$ cat src/rtl/jk_pkg.sv
// Shared encodings for the JK bank sequencer: per-cell {j,k} op codes and FSM states.
package jk_pkg;
  localparam logic [1:0] OP_HOLD   = 2'b00;
  localparam logic [1:0] OP_CLEAR  = 2'b01;
  localparam logic [1:0] OP_SET    = 2'b10;
  localparam logic [1:0] OP_TOGGLE = 2'b11;

  typedef enum logic [1:0] {
    ST_IDLE = 2'd0,
    ST_RUN  = 2'd1,
    ST_DONE = 2'd2
  } state_t;
endpackage

$ cat src/rtl/jk_bank_sequencer_if.sv
// Command channel between a control master and the JK bank sequencer (valid/ready).
interface jk_bank_sequencer_if #(
  parameter int WIDTH = 8,
  parameter int CNT_W = 4
);
  logic             cmd_valid;
  logic             cmd_ready;
  logic [1:0]       cmd_op;
  logic [WIDTH-1:0] cmd_mask;
  logic [CNT_W-1:0] cmd_count;

  modport master (output cmd_valid, cmd_op, cmd_mask, cmd_count, input cmd_ready);
  modport slave  (input cmd_valid, cmd_op, cmd_mask, cmd_count, output cmd_ready);
endinterface

$ cat src/rtl/jk_cell.sv
// Single JK flip-flop with asynchronous active-high reset to q=0; q_bar is always ~q.
module jk_cell
  import jk_pkg::*;
(
  input  logic clock,
  input  logic reset,
  input  logic j,
  input  logic k,
  output logic q,
  output logic q_bar
);
  always_ff @(posedge clock or posedge reset) begin
    if (reset) begin
      q <= 1'b0;
    end else begin
      case ({j, k})
        OP_HOLD:  q <= q;
        OP_CLEAR: q <= 1'b0;
        OP_SET:   q <= 1'b1;
        default:  q <= ~q;
      endcase
    end
  end

  assign q_bar = ~q;
endmodule

$ cat src/rtl/jk_bank_sequencer.sv
// Applies one latched JK op to a masked bank of cells for count+1 edges, then pulses done.
// Optional abort input (early exit from RUN) is enabled by defining JK_BANK_ABORT_EN.
module jk_bank_sequencer
  import jk_pkg::*;
#(
  parameter int WIDTH = 8,
  parameter int CNT_W = 4
)(
  input  logic             clock,
  input  logic             reset,
  jk_bank_sequencer_if.slave cmd,
`ifdef JK_BANK_ABORT_EN
  input  logic             abort,
`endif
  output logic             busy,
  output logic             done,
  output logic [WIDTH-1:0] q,
  output logic [WIDTH-1:0] q_bar
);
  state_t           state, state_nxt;
  logic [1:0]       op_r;
  logic [WIDTH-1:0] mask_r;
  logic [CNT_W-1:0] remaining;
  logic [WIDTH-1:0] j_vec, k_vec;
  logic             accept;
  logic             run_last;

  assign accept = cmd.cmd_valid && (state == ST_IDLE);

`ifdef JK_BANK_ABORT_EN
  assign run_last = (remaining == '0) || abort;
`else
  assign run_last = (remaining == '0);
`endif

  always_ff @(posedge clock or posedge reset) begin
    if (reset) begin
      state <= ST_IDLE;
    end else begin
      state <= state_nxt;
    end
  end

  always_comb begin
    state_nxt = state;
    case (state)
      ST_IDLE: if (accept)   state_nxt = ST_RUN;
      ST_RUN:  if (run_last) state_nxt = ST_DONE;
      ST_DONE: state_nxt = ST_IDLE;
      default: state_nxt = ST_IDLE;
    endcase
  end

  // remaining counts down from cmd_count, so count = 2^CNT_W-1 never wraps
  always_ff @(posedge clock or posedge reset) begin
    if (reset) begin
      op_r      <= OP_HOLD;
      mask_r    <= '0;
      remaining <= '0;
    end else if (accept) begin
      op_r      <= cmd.cmd_op;
      mask_r    <= cmd.cmd_mask;
      remaining <= cmd.cmd_count;
    end else if (state == ST_RUN && remaining != '0) begin
      remaining <= remaining - 1'b1;
    end
  end

  always_comb begin
    j_vec = '0;
    k_vec = '0;
    if (state == ST_RUN) begin
      j_vec = mask_r & {WIDTH{op_r[1]}};
      k_vec = mask_r & {WIDTH{op_r[0]}};
    end
  end

  for (genvar i = 0; i < WIDTH; i++) begin : g_cell
    jk_cell u_cell (
      .clock (clock),
      .reset (reset),
      .j     (j_vec[i]),
      .k     (k_vec[i]),
      .q     (q[i]),
      .q_bar (q_bar[i])
    );
  end

  assign cmd.cmd_ready = (state == ST_IDLE);
  assign busy          = (state != ST_IDLE);
  assign done          = (state == ST_DONE);
endmodule

$ cat src/flat_wrapper.sv
// flat-port wrapper written by rule: the top's interface ports become plain ports
module jk_bank_sequencer_flat import jk_pkg::*;
#(
  parameter int WIDTH = 8,
  parameter int CNT_W = 4
)
  (clock, reset, busy, done, q, q_bar, cmd_cmd_valid, cmd_cmd_op, cmd_cmd_mask, cmd_cmd_count, cmd_cmd_ready);
  jk_bank_sequencer_if #(.WIDTH(WIDTH), .CNT_W(CNT_W)) cmd_i ();
  input  logic clock;
  input  logic reset;
  output logic busy;
  output logic done;
  output logic [WIDTH-1:0] q;
  output logic [WIDTH-1:0] q_bar;
  input wire logic [$bits(cmd_i.cmd_valid)-1:0] cmd_cmd_valid;
  input wire logic [$bits(cmd_i.cmd_op)-1:0] cmd_cmd_op;
  input wire logic [$bits(cmd_i.cmd_mask)-1:0] cmd_cmd_mask;
  input wire logic [$bits(cmd_i.cmd_count)-1:0] cmd_cmd_count;
  output wire logic [$bits(cmd_i.cmd_ready)-1:0] cmd_cmd_ready;
  assign cmd_i.cmd_valid = cmd_cmd_valid;
  assign cmd_i.cmd_op = cmd_cmd_op;
  assign cmd_i.cmd_mask = cmd_cmd_mask;
  assign cmd_i.cmd_count = cmd_cmd_count;
  assign cmd_cmd_ready = cmd_i.cmd_ready;
  jk_bank_sequencer #(.WIDTH(WIDTH), .CNT_W(CNT_W)) u_core (.clock(clock), .reset(reset), .cmd(cmd_i), .busy(busy), .done(done), .q(q), .q_bar(q_bar));
endmodule
$ cat config.mk
export PLATFORM = ihp-sg13g2
export DESIGN_NAME = jk_bank_sequencer_flat
export DESIGN_NICKNAME = d
export VERILOG_FILES = /design/src/rtl/jk_pkg.sv /design/src/rtl/jk_bank_sequencer_if.sv /design/src/rtl/jk_cell.sv /design/src/rtl/jk_bank_sequencer.sv /design/src/flat_wrapper.sv
export SDC_FILE = /design/constraint.sdc
export NUM_CORES = 1
export LEC_CHECK = 0
export ABC_AREA = 1
export BUFFER_PORTS_ARGS = -buffer_cell sg13g2_buf_2
export CAP_MARGIN = 20
export CORE_MARGIN = 17
export CORE_UTILIZATION = 40
export DETAILED_ROUTE_END_ITERATION = 8
export PLACE_DENSITY_LB_ADDON = 0.1
export RECOVER_POWER = 50
export SLEW_MARGIN = 20
export SYNTH_ARGS = -nofsm -noshare
export SYNTH_HDL_FRONTEND = slang
export SYNTH_SLANG_ARGS = --single-unit
$ cat constraint.sdc
create_clock -name clock -period 1.1 [get_ports clock]
set_input_delay 0.22 -clock clock [delete_from_list [all_inputs] [get_ports clock]]
set_output_delay 0.22 -clock clock [all_outputs]
set_load 0.01 [all_outputs]
$ cat ihp-sg13g2_excerpts/config.mk
# Some lines of ihp-sg13g2/config.mk
# A value set with ?= is a default, which the design's own settings replace.
export DONT_USE_CELLS += \
sg13g2_lgcp_1 \
sg13g2_sighold \
sg13g2_slgcp_1 \
sg13g2_dfrbp_2
export IO_PLACER_V ?= Metal2
export IO_PLACER_H ?= Metal3
export MIN_ROUTING_LAYER    ?= Metal2
export MAX_ROUTING_LAYER    ?= Metal5
$ cat ihp-sg13g2_excerpts/tech.lef
# Some lines of ihp-sg13g2/lef/sg13g2_tech.lef
LAYER Metal2
  TYPE ROUTING ;
  DIRECTION VERTICAL ;
  PITCH 0.48 ;
  WIDTH 0.20 ;
END Metal2
LAYER Metal3
  TYPE ROUTING ;
  DIRECTION HORIZONTAL ;
  PITCH 0.42 ;
  WIDTH 0.20 ;
END Metal3
LAYER Metal4
  TYPE ROUTING ;
  DIRECTION VERTICAL ;
  PITCH 0.48 ;
  WIDTH 0.20 ;
END Metal4
LAYER Metal5
  TYPE ROUTING ;
  DIRECTION HORIZONTAL ;
  PITCH 0.42 ;
  WIDTH 0.20 ;
END Metal5
# Some lines of ihp-sg13g2/lef/sg13g2_stdcell.lef
SITE CoreSite
  CLASS CORE ;
  SIZE 0.48 BY 3.78 ;
END CoreSite
$ cat ihp-sg13g2_excerpts/setRC.tcl
# Some lines of ihp-sg13g2/setRC.tcl
# Resistance in kohm and capacitance in pF, per um of wire. Final timing uses extracted values instead.
set_layer_rc -layer Metal2 -resistance 2.53519E-03 -capacitance 1.69121E-04
set_layer_rc -layer Metal3 -resistance 1.54329E-03 -capacitance 1.82832E-04
set_layer_rc -layer Metal4 -resistance 6.31424E-04 -capacitance 1.66454E-04
set_layer_rc -layer Metal5 -resistance 6.84051E-04 -capacitance 8.57431E-05
set_wire_rc -signal -resistance 2.07259E-03 -capacitance 1.73072E-04
set_wire_rc -clock -resistance 2.48603E-03 -capacitance 1.44812E-04
$ cat ihp-sg13g2_excerpts/cells.lib
/* An excerpt, not the whole library; the values are those that the flow read. Cells: for some kinds
   of gate, the type with the most instances after synthesis of run 1. Some cells of the worst setup
   path after synthesis of run 1 are included. Delay tables are given for some arcs of that path,
   cut to the rows and columns near its slews and loads. Where several tables fit an arc's edges,
   the slowest sets its delay; tables that set no delay on this path are left out. Other cells,
   attributes and tables are omitted. */
/* ihp-sg13g2/lib/sg13g2_stdcell_typ_1p20V_25C.lib */
library (sg13g2_stdcell_typ_1p20V_25C) {
  delay_model : table_lookup;
  capacitive_load_unit (1,pf);
  leakage_power_unit : "1pW";
  time_unit : "1ns";
  voltage_unit : "1V";
  nom_temperature : 25;
  nom_voltage : 1.2;
  operating_conditions (sg13g2_stdcell_typ_1p20V_25C) {
    process : 1;
    temperature : 25;
    voltage : 1.2;
  }
  lu_table_template (TIMING_DELAY_7x7ds1) {
    variable_1 : input_net_transition;
    variable_2 : total_output_net_capacitance;
  }
  cell (sg13g2_buf_1) {
    area : 7.2576;
    cell_leakage_power : 110.317;
    pin (X) {
      direction : "output";
      function : "A";
    }
    pin (A) {
      direction : "input";
      capacitance : 0.00226339;
    }
  }
  cell (sg13g2_buf_4) {
    area : 14.5152;
    pin (X) {
      direction : "output";
      function : "A";
      timing () {
        related_pin : "A";
        timing_sense : positive_unate;
        timing_type : combinational;
        cell_fall (TIMING_DELAY_7x7ds1) {
          index_1 ("0.0186, 0.0966");
          index_2 ("0.001, 0.0936");
          values ( \
            "0.0624446, 0.126646", \
            "0.0998451, 0.165055" \
          );
        }
      }
    }
    pin (A) {
      direction : "input";
      capacitance : 0.00370215;
    }
  }
  cell (sg13g2_dfrbpq_1) {
    area : 48.9888;
    cell_leakage_power : 510.516;
    pin (Q) {
      direction : "output";
      function : "IQ";
      timing () {
        related_pin : "CLK";
        timing_sense : non_unate;
        timing_type : rising_edge;
        cell_fall (TIMING_DELAY_7x7ds1) {
          index_1 ("0.0186, 0.0966, 0.174");
          index_2 ("0.001, 0.0234");
          values ( \
            "0.154285, 0.209118", \
            "0.191894, 0.246853", \
            "0.217177, 0.272107" \
          );
        }
      }
    }
    pin (CLK) {
      direction : "input";
      capacitance : 0.00276968;
    }
    pin (D) {
      direction : "input";
      capacitance : 0.00141962;
    }
    pin (RESET_B) {
      direction : "input";
      capacitance : 0.00508666;
    }
    ff (IQ,IQN) {
      clear : "RESET_B'";
      clocked_on : "CLK";
      next_state : "D";
    }
  }
  cell (sg13g2_inv_1) {
    area : 5.4432;
    cell_leakage_power : 63.0032;
    pin (Y) {
      direction : "output";
      function : "!(A)";
    }
    pin (A) {
      direction : "input";
      capacitance : 0.00286745;
    }
  }
  cell (sg13g2_nand2_1) {
    area : 7.2576;
    cell_leakage_power : 81.2456;
    pin (Y) {
      direction : "output";
      function : "!(A*B)";
      timing () {
        related_pin : "B";
        timing_sense : negative_unate;
        timing_type : combinational;
        cell_rise (TIMING_DELAY_7x7ds1) {
          index_1 ("0.0186, 0.0966");
          index_2 ("0.001, 0.0234");
          values ( \
            "0.0264791, 0.090237", \
            "0.0522366, 0.133473" \
          );
        }
      }
    }
    pin (A) {
      direction : "input";
      capacitance : 0.00288593;
    }
    pin (B) {
      direction : "input";
      capacitance : 0.00297812;
    }
  }
  cell (sg13g2_nand2_2) {
    area : 10.8864;
    pin (Y) {
      direction : "output";
      function : "!(A*B)";
      timing () {
        related_pin : "A";
        timing_sense : negative_unate;
        timing_type : combinational;
        cell_fall (TIMING_DELAY_7x7ds1) {
          index_1 ("0.0186, 0.0966");
          index_2 ("0.001, 0.0468");
          values ( \
            "0.027759, 0.128487", \
            "0.0486642, 0.169885" \
          );
        }
      }
    }
    pin (A) {
      direction : "input";
      capacitance : 0.00559162;
    }
    pin (B) {
      direction : "input";
      capacitance : 0.00571313;
    }
  }
  cell (sg13g2_nor2_2) {
    area : 10.8864;
    pin (Y) {
      direction : "output";
      function : "!(A+B)";
      timing () {
        related_pin : "B";
        timing_sense : negative_unate;
        timing_type : combinational;
        cell_rise (TIMING_DELAY_7x7ds1) {
          index_1 ("0.0186, 0.0966");
          index_2 ("0.001, 0.0234");
          values ( \
            "0.0310609, 0.0993172", \
            "0.0515849, 0.133242" \
          );
        }
      }
    }
    pin (A) {
      direction : "input";
      capacitance : 0.00580332;
    }
    pin (B) {
      direction : "input";
      capacitance : 0.00560432;
    }
  }
  cell (sg13g2_o21ai_1) {
    area : 9.072;
    cell_leakage_power : 126.64;
    pin (Y) {
      direction : "output";
      function : "!((A1+A2)*B1)";
      timing () {
        related_pin : "B1";
        timing_sense : negative_unate;
        timing_type : combinational;
        when : "(!A1 * A2)";
        cell_rise (TIMING_DELAY_7x7ds1) {
          index_1 ("0.0186, 0.0966");
          index_2 ("0.001, 0.0234, 0.039");
          values ( \
            "0.0262113, 0.103863, 0.156151", \
            "0.049992, 0.147256, 0.200681" \
          );
        }
      }
    }
    pin (A1) {
      direction : "input";
      capacitance : 0.00337155;
    }
    pin (A2) {
      direction : "input";
      capacitance : 0.0033406;
    }
    pin (B1) {
      direction : "input";
      capacitance : 0.00320963;
    }
  }
}
# == Cells and area after synthesis of run 1, for the excerpt's cell types ==
# synth_cells_by_type
cell_type,count,area_um2
dfrbpq_1,24,1175.7
buf_1,18,130.6
inv_1,17,92.5
nand2_1,16,116.1
o21ai_1,9,81.6
nand2_2,3,32.7
nor2_2,2,21.8
buf_4,1,14.5
types not in the excerpt (12),41,489.9
total,131,2155.5

# == Cell delays on the worst setup path before layout of run 1 ==
# OpenSTA, ideal clock, no wires.
# synth_launch
kind,reg2reg
launch_clock_arrival_ns,0.0000
# synth_arcs
cell_type,pins,edges,input_transition_ns,fanout,load_pF,cell_delay_ns,out_arrival_ns
dfrbpq_1,CLK to Q,rise to fall,0.0000,3,0.0114,0.1707,0.1707
nor2_2,B to Y,fall to rise,0.0443,3,0.0186,0.0949,0.2656
nand2_2,A to Y,rise to fall,0.0965,3,0.0086,0.0687,0.3344
buf_4,A to X,fall to fall,0.0513,10,0.0465,0.1099,0.4442
o21ai_1,B1 to Y,fall to rise,0.0502,1,0.0029,0.0432,0.4875
nand2_1,A to Y,rise to fall,0.0677,1,0.0029,0.0533,0.5407
nand2_1,B to Y,fall to rise,0.0382,1,0.0029,0.0388,0.5796
nand2_1,A to Y,rise to fall,0.0293,1,0.0014,0.0351,0.6147
# synth_path_end
arrival_time_ns,0.6147
t_required_ns,0.9807
path_slack_ns,0.3661

==> results of run 1 <==
-- cells in the final DEF (no fill, tap or decap), drive strengths merged --
master	instances
nand3b	1
nand4	8
dfrbpq	24
xnor2	1
o21ai	9
nand3	5
nor3	2
a22oi	1
buf	48
nand2	19
and3	6
inv	18
a21oi	3
mux2	7
nor2	7
-- cells by family after synthesis --
| logic type | after synthesis | synth area share (%) |
|---|---|---|
| multiplexers | 7 | 5.89 |
| AND/OR/NAND/NOR | 48 | 20.7 |
| XOR/XNOR | 1 | 0.673 |
| AO/OA/AOI/OAI | 13 | 5.55 |
| buffers and inverters | 38 | 12.6 |
| flip-flops | 24 | 54.5 |
-- cell usage after synthesis --
cell and n:
sg13g2_buf_4 1, sg13g2_inv_4 1, sg13g2_xnor2_1 1, sg13g2_inv_1 17, sg13g2_nor2_1 5, sg13g2_nor3_1 2
sg13g2_o21ai_1 9, sg13g2_nand3_1 5, sg13g2_nand3b_1 1, sg13g2_buf_1 18, sg13g2_dfrbpq_1 24, sg13g2_nand2_2 3
sg13g2_nor2_2 2, sg13g2_mux2_1 7, sg13g2_buf_8 1, sg13g2_nand2_1 16, sg13g2_and3_1 6, sg13g2_a21oi_1 3
sg13g2_nand4_1 8, sg13g2_a22oi_1 1
-- cell type report --
| cell class | instances | share of cell area, % |
|---|---|---|
| multi-input combinational | 69 | 29.2 |
| inverter | 18 | 4.27 |
| clock buffer | 5 | 3.00 |
| timing repair buffer | 43 | 14.9 |
| sequential | 24 | 48.6 |
-- sequential cells by signal, indices dropped and copies added (netlist names) --
signal and count:
u_core.op_r 2, u_core.g_cell.u_cell.q 8, u_core.remaining 4, u_core.state 2, u_core.mask_r 8
-- report_power, final --
part	internal [mW]	switching [mW]	total, mW
clock	0.168	0.174	0.342
sequential	1.77	0.165	1.93
combinational	0.509	0.636	1.15
total	2.45	0.976	3.42
-- path summary, 6_finish.rpt --
path	slack [ns]	end	start
worst max-delay path	0.20	u_core.g_cell[6].u_cell.q$_DFFE_PP0N_	u_core.state[1]$_DFFE_PP0P_
min in group asynchronous	0.40	u_core.remaining[0]$_DFFE_PP0P_	reset
max in group asynchronous	0.39	u_core.g_cell[0].u_cell.q$_DFFE_PP0N_	reset
worst max register to register	0.20	u_core.g_cell[6].u_cell.q$_DFFE_PP0N_	u_core.state[1]$_DFFE_PP0P_
worst min-delay path	0.20	u_core.remaining[3]$_DFFE_PP0P_	cmd_cmd_count[3]
worst min register to register	0.30	u_core.g_cell[7].u_cell.q$_DFFE_PP0N_	u_core.mask_r[7]$_DFFE_PP0P_
-- critical path, stage by stage, from the launching register on --
cell,delay [ns]
sg13g2_dfrbpq_1,0.19
sg13g2_inv_1,0.04
sg13g2_nand2_1,0.12
sg13g2_inv_4,0.07
sg13g2_buf_1,0.16
sg13g2_and3_1,0.15
sg13g2_o21ai_1,0.06
-- metrics by stage --
step / setup WS [ns] / util, % / area (sq um)
global placement: 0.223 / 47.7 / 2370
finish: 0.195 / 48.8 / 2420
global route: 0.0854 / 48.8 / 2420
CTS: 0.180 / 49.1 / 2440
detailed placement: 0.193 / 47.7 / 2370
floorplan: 0.263 / - / 2160
-- layer usage --
layer | global-route usage (%) | up-vias
Metal2 | 12.6 | 377
Metal1 | - | 490
Metal4 | 0 | 0
Metal3 | 7.20 | 4
Metal5 | 0 | -
==> results.md, run 1 <==
* Max layer used: Metal4
* Routed Metal4 length at 16 um
* Achievable Freq at 1110 MHz
* Path type of the worst setup path: flop to flop
* Maximum ir drop on the vdd rail at a little under 9000 uV
* Die width at 107 um
* Required time of the critical path at 1.17 ns
* First-pass DRT Iterations at 2
* Number of nets produced by synthesis at 148
* Count of routing violations after the opening detailed-route iteration at 23
* Total power draw at around 3.4 mW
* Row cnt at 18
* Actual transition at the worst max-transition pin at 0.235 ns
* Post-Route Skew at 0.00234 ns
* Setup-failing EPs final at 0
* Worst hold slack at a little under 0.2 ns
* Count of non-filler cells in the finished layout at 159
* Metal3 routed wirelength at between 1500 and 2000 um
* Number of gates resized after cts at 0
* Vias after detailed routing at around 870
* Initial core utilization at 43.4%
* Number of storage elements in the synthesis netlist at 24
* R2R cell count at 6
* Clock input transition at the sequential cells of the worst setup and hold paths at around 0.04 ns
* Post-CTS setup-driven buffer insertion count at 0
* Core area at roughly 5000 sq um
* RSZ-0062 raised after global routing: false
* First-pass GRT wire length at 5950 um
* Number of hold violations in the final report at 0
* Cell count after synthesis at between 100 and 150
* Hold WC Path Type: input port to flop
* Final RePlAce weighted congestion at 0.472
* Number of antenna violations at the first check in global routing at 0
* Largest net degree at the start of global routing at 9
* LEAKAGE at 168 nW
* Total GRT Usage at 4.78%
* Total routed wire length on the Metal2 layer at around 2100 um
* Post-Syn Area at 2160 sq um
* Post-DP HPWL at 2920 um
* Clock Latency Late Sink at 0.19 ns
* Pins over their slew limit at 0
* Portion of synthesized cell area occupied by the leading cell type at about 55%
* TritonCTS clock tree: done
* Total number of clock tree sinks at 24
* Sequential-to-total area share from yosys stat at 54.5%
* Number of buffers added by the clock tree synthesis step at 5
* Routed Antenna Nets at 0
* Die ar. at roughly 12000 sq um
* Max_cap viols at 0
* Synth Area per Inst at between 15 and 20 sq um
* Final nets at 178
* Setup tns final at 0 ns
* Number of remaining DRC errors at 0
* Fin crit period at 0.905 ns
* Fill cell total of the finished layout at between 300 and 400
* Grt total ovfl at 0
* I/O pin cnt at 36
* Fraction of layout instances using a drive strength above 1 at about a quarter
* Largest area contributor in the synthesized netlist: sg13g2_dfrbpq_1
* Maximum clock path buffer count at 2
* Layout overhead on the synthesized area at 12.3%
* Detailed-route vias per instance at 5.48
* Endpoint class of the critical path: flop
* Total length of routed wires at 3620 um
* Slew margin rel. at 90.6%
* Root Buffer: sg13g2_buf_4
* Floorplan die height at 107 um
* Quantity of hold-fixing buffers added after cts at 0
* Drt wl/cell at 22.8 um
* Final Cycle Share at about 82%
* Diodes inserted at 0
* Top area cells in the synthesized netlist: sg13g2_dfrbpq_1 (55%), sg13g2_buf_1 (6.1%), sg13g2_mux2_1 (5.9%)
* Worst Path Arrival at about 0.97 ns
* Storage element area at between 1000 and 1500 sq um
* Result of the run: completed
* I/O Buffers at 35
* Instance count along the most critical hold path at 3
* Number of global-route vias before repair at between 900 and 1000
* CTS H-tree depth at 2
* Power Density at 1410 nW/um^2
* Max-fanout violation count at 0
* Number of tap cells inserted at 0
* Count of different cell masters after synthesis at 20
* Number of warning messages in the yosys log at 1
* Maximum fanout along the worst path at 8
* Total area of multi-input combinational cells at a little over 700 sq um
* Kind of start point of the critical path: flop
* Placed cell count at between 150 and 200
Note: power is estimated with default switching activity, not from simulation.
==> run 2: changes to the inputs <==
--- a/config.mk
+++ b/config.mk
@@ -5,7 +5,7 @@
 export SDC_FILE = /design/constraint.sdc
 export NUM_CORES = 1
 export LEC_CHECK = 0
-export ABC_AREA = 1
+export ABC_AREA = 0
 export BUFFER_PORTS_ARGS = -buffer_cell sg13g2_buf_2
 export CAP_MARGIN = 20
 export CORE_MARGIN = 17
==> constraint.sdc (replaced) <==
create_clock -name clock -period 0.8 [get_ports clock]
set_input_delay 0.16 -clock clock [delete_from_list [all_inputs] [get_ports clock]]
set_output_delay 0.16 -clock clock [all_outputs]
set_load 0.01 [all_outputs]
==> results.md, run 2 <==
* Instance count along the most critical hold path at 3 (unchanged)
* Predominant post-synthesis flop cell: sg13g2_dfrbpq_1 (unchanged)
* Endpoint class of the critical path: output port (was flop)
* Achievable Freq at 1160 MHz
* Failing checks: negative setup slack
* Fraction of layout instances using a drive strength above 1 at 40.6% (was 23.9%)
* Highest-count cells in the layout ignoring fill and taps: sg13g2_buf_2 (39), sg13g2_dfrbpq_1 (22), sg13g2_buf_1 (17) (was sg13g2_buf_2 (27), sg13g2_dfrbpq_1 (24), sg13g2_inv_1 (17))
* Number of global-route vias before repair at 960 (was 976)
* Actual transition at the worst max-transition pin at 0.225 ns (was 0.235 ns)
* Kind of start point of the critical path: flop (unchanged)
* TritonCTS clock tree: done (unchanged)
* Max-fanout violation count at 0 (unchanged)
* Result of the run: finished with violations (was completed)
* Die ar. at 11300 sq um (was 11500 sq um)
* Simple logic cell fraction of the synthesized area at 16.7% (was 20.7%)
* Hold Path Sink: u_core.remaining[0]$_DFFE_PP0P_ (was u_core.remaining[3]$_DFFE_PP0P_)
* Grt total ovfl at 0 (unchanged)
* Final Cycle Share at 108%
* Row cnt at 18 (unchanged)
* Count of routing violations after the opening detailed-route iteration at 31 (was 23)
* Final nets at 181 (was 178)
* Synthesized-area fraction occupied by xor and xnor cells at 0% (was 0.673%)
* Vias after detailed routing at 889 (was 871)
* Maximum ir drop on the vdd rail at 11500 uV (was 8920 uV)
* Total length of routed wires at 3920 um (was 3620 um)
* Pre-CTS WS at -0.0472 ns (was 0.193 ns)
* First-pass GRT wire length at 6200 um (was 5950 um)
* Start point of the worst hold path: cmd_cmd_count[0] (was cmd_cmd_count[3])
* Number of antenna violations at the first check in global routing at 0 (unchanged)
* Pins over their slew limit at 0 (unchanged)
* Maximum fanout along the worst path at 3 (was 8)
* Multiplexer share of the synthesized area at 9.16% (was 5.89%)
* Max_cap viols at 0 (unchanged)
* LEAKAGE at 152 nW (was 168 nW)
* Required time of the critical path at 0.64 ns (was 1.17 ns)
* Sequential-to-total area share from yosys stat at 56.5% (was 54.5%)
* Clock Latency Late Sink at 0.19 ns (about the same)
* Compound-Gate Fraction of Synth Area at 7.41% (was 5.55%)
* Post-DP HPWL at 2980 um (was 2920 um)
* Worst Path Arrival at 0.70 ns (was 0.97 ns)
* Largest net degree at the start of global routing at 9 (unchanged)
* Floorplan die height at 106 um (was 107 um)
* Drt wl/cell at 23.8 um (was 22.8 um)
* Most frequent standard cell in the layout excluding fill and tap cells: sg13g2_buf_2 (unchanged)
* Portion of synthesized cell area occupied by the leading cell type at 56.5% (was 54.5%)
* Hold WC Path Type: input port to flop (unchanged)
* Detailed-route vias per instance at 5.39 (was 5.48)
* Power Density at 1990 nW/um^2 (was 1410 nW/um^2)
* Slew margin rel. at 91.0% (was 90.6%)
* Number of nets produced by synthesis at 136 (was 148)
* Post-Syn Area at 2080 sq um (was 2160 sq um)
* Clock input transition at the sequential cells of the worst setup and hold paths at 0.05 ns (was 0.04 ns)
* Number of storage elements in the synthesis netlist at 24 (unchanged)
* Worst hold slack at 0.136 ns (was 0.199 ns)
* Number of hold violations in the final report at 0 (unchanged)
* Root Buffer: sg13g2_buf_4 (unchanged)
* Path type of the worst setup path: flop to output port (was flop to flop)
* Core area at 4870 sq um (was 4960 sq um)
* Routed Antenna Nets at 0 (unchanged)
* Setup-failing EPs final at 22 (was 0)
* Die width at 106 um (was 107 um)
* Most frequent cells after synthesis: sg13g2_dfrbpq_1 (24), sg13g2_buf_1 (16), sg13g2_inv_1 (10) (was sg13g2_dfrbpq_1 (24), sg13g2_buf_1 (18), sg13g2_inv_1 (17))
* R2R Path End: u_core.mask_r[3]$_DFFE_PP0P_ (was u_core.g_cell[6].u_cell.q$_DFFE_PP0N_)
* Launch point of the worst reg-to-reg path: u_core.state[0]$_DFFE_PP0P_ (was u_core.state[1]$_DFFE_PP0P_)
* Cell count after synthesis at 119 (was 131)
* I/O Buffers at 35 (unchanged)
* Final RePlAce weighted congestion at 0.492 (was 0.472)
* Largest area contributor in the synthesized netlist: sg13g2_dfrbpq_1 (unchanged)
* Post-Route Skew at 0.00244 ns (was 0.00234 ns)
* Number of remaining DRC errors at 0 (unchanged)
* Total power draw at 5.18 mW (was 3.42 mW)
* Initial core utilization at 42.7% (was 43.4%)
* Setup slack, reg-to-reg at -0.06 ns (was 0.20 ns)
* Total GRT Usage at 5.14% (was 4.78%)
* Number of tap cells inserted at 0 (unchanged)
* Synth Area per Inst at 17.5 sq um (was 16.5 sq um)
* I/O pin cnt at 36 (unchanged)
* Fin crit period at 0.863 ns
* RSZ-0062 raised after global routing: true (was false)
* Layout overhead on the synthesized area at 25.4% (was 12.3%)
* R2R cell count at 6 (unchanged)
* Count of different cell masters after synthesis at 20 (unchanged)
* Largest family of logic cells by synthesized area: simple AND/OR/NAND/NOR gates (unchanged)
* Number of buffers added by the clock tree synthesis step at 5 (unchanged)
* Maximum clock path buffer count at 2 (unchanged)
* Setup tns final at -0.912 ns (was 0 ns)
* First-pass DRT Iterations at 4 (was 2)
* Top area cells in the synthesized netlist: sg13g2_dfrbpq_1 (57%), sg13g2_buf_1 (5.6%), sg13g2_mux2_2 (4.8%) (was sg13g2_dfrbpq_1 (55%), sg13g2_buf_1 (6.1%), sg13g2_mux2_1 (5.9%))
* Final setup slack of the worst path at -0.0630 ns (was 0.195 ns)
* Cell with the most instances after synthesis: sg13g2_dfrbpq_1 (unchanged)
* CTS H-tree depth at 2 (unchanged)
* Diodes inserted at 0 (unchanged)
* Number of warning messages in the yosys log at 1 (unchanged)
* Total number of clock tree sinks at 24 (unchanged)
* Largest registers: u_core.g_cell.u_cell.q (8), u_core.mask_r (8), u_core.remaining (4) (unchanged)
==> run 2: cell count changes in the layout (fill, tap and decap cells not counted), moves of 4 or more <==
| cell | change |
|---|---|
| sg13g2_inv_1 | -8 |
| sg13g2_nand2_1 | -10 |
| sg13g2_nor2b_1 | +5 |
| sg13g2_nand4_1 | -8 |
| sg13g2_and2_1 | +8 |
| sg13g2_o21ai_1 | -4 |
| sg13g2_mux2_2 | +5 |
| sg13g2_a22oi_1 | +4 |
| sg13g2_and3_1 | -6 |
| sg13g2_buf_2 | +12 |
==> run 2: metal layers <==
metal / GRT usage (%) / routed length, um
Metal4: 0 / 39
Metal5: 0 / 0
Metal2: 13.9 / 2310
Metal3: 7.48 / 1580
==> run 2: area by class of cell <==
class	instances	area, sq um
fillers	305	2260
flip-flops and latches	24	1180
multi-input cells	66	746
repair buffers	57	532
clock buffers	8	94.3
inverters	10	56.2
==> run 2: worst max path at each step <==
stage / slack [ns] / end / depth (start not counted) / startpoint
after global placement: -0.04 / u_core.remaining[2]$_DFFE_PP0P_ / 4 / u_core.state[1]$_DFFE_PP0P_
after detailed placement: -0.05 / u_core.remaining[2]$_DFFE_PP0P_ / 4 / u_core.state[1]$_DFFE_PP0P_
after global routing: -0.13 / u_core.g_cell[1].u_cell.q$_DFFE_PP0N_ / 5 / u_core.state[0]$_DFFE_PP0P_
after floorplan: -0.02 / u_core.mask_r[4]$_DFFE_PP0P_ / 4 / u_core.state[0]$_DFFE_PP0P_
after CTS: -0.07 / busy / 5 / u_core.state[0]$_DFFE_PP0P_
final: -0.06 / busy / 5 / u_core.state[0]$_DFFE_PP0P_
==> run 2: cell families (layout without fill, tap and decap cells) <==
| family | after synthesis | in the layout |
|---|---|---|
| flops | 24 | 24 |
| compound gates | 16 | 16 |
| buf+inv | 29 | 75 |
| mux | 10 | 10 |
| simple gates | 40 | 40 |
==> run 2: what timing repair did <==
item	CTS	global route
setup endpoints to repair	19	25
hold buffers	0	0
endpoints found under the hold margin	0	0
pin swaps	3	1
setup buffers	4	1
gates resized for setup	8	7
==> run 2: worst max-delay path: stages, from the launching register on <==
cell             delay [ns]
sg13g2_dfrbpq_2        0.20
sg13g2_buf_8           0.08
sg13g2_nor2_2          0.05
sg13g2_buf_2           0.09
sg13g2_inv_2           0.02
sg13g2_buf_2           0.08
==> run 2: power breakdown <==
| group | switching [mW] | internal, mW |
|---|---|---|
| Clock | 0.259 | 0.273 |
| Sequential | 0.319 | 2.45 |
| Combinational | 0.843 | 1.04 |
==> run 2: stage by stage <==
stage               utilization (%)  std cells  cell area, sq um
floorplan                         -        119              2080
global placement               49.7        152              2420
detailed placement             49.7        152              2420
CTS                            53.3        164              2590
global route                   53.6        165              2610
finish                         53.6        165              2610
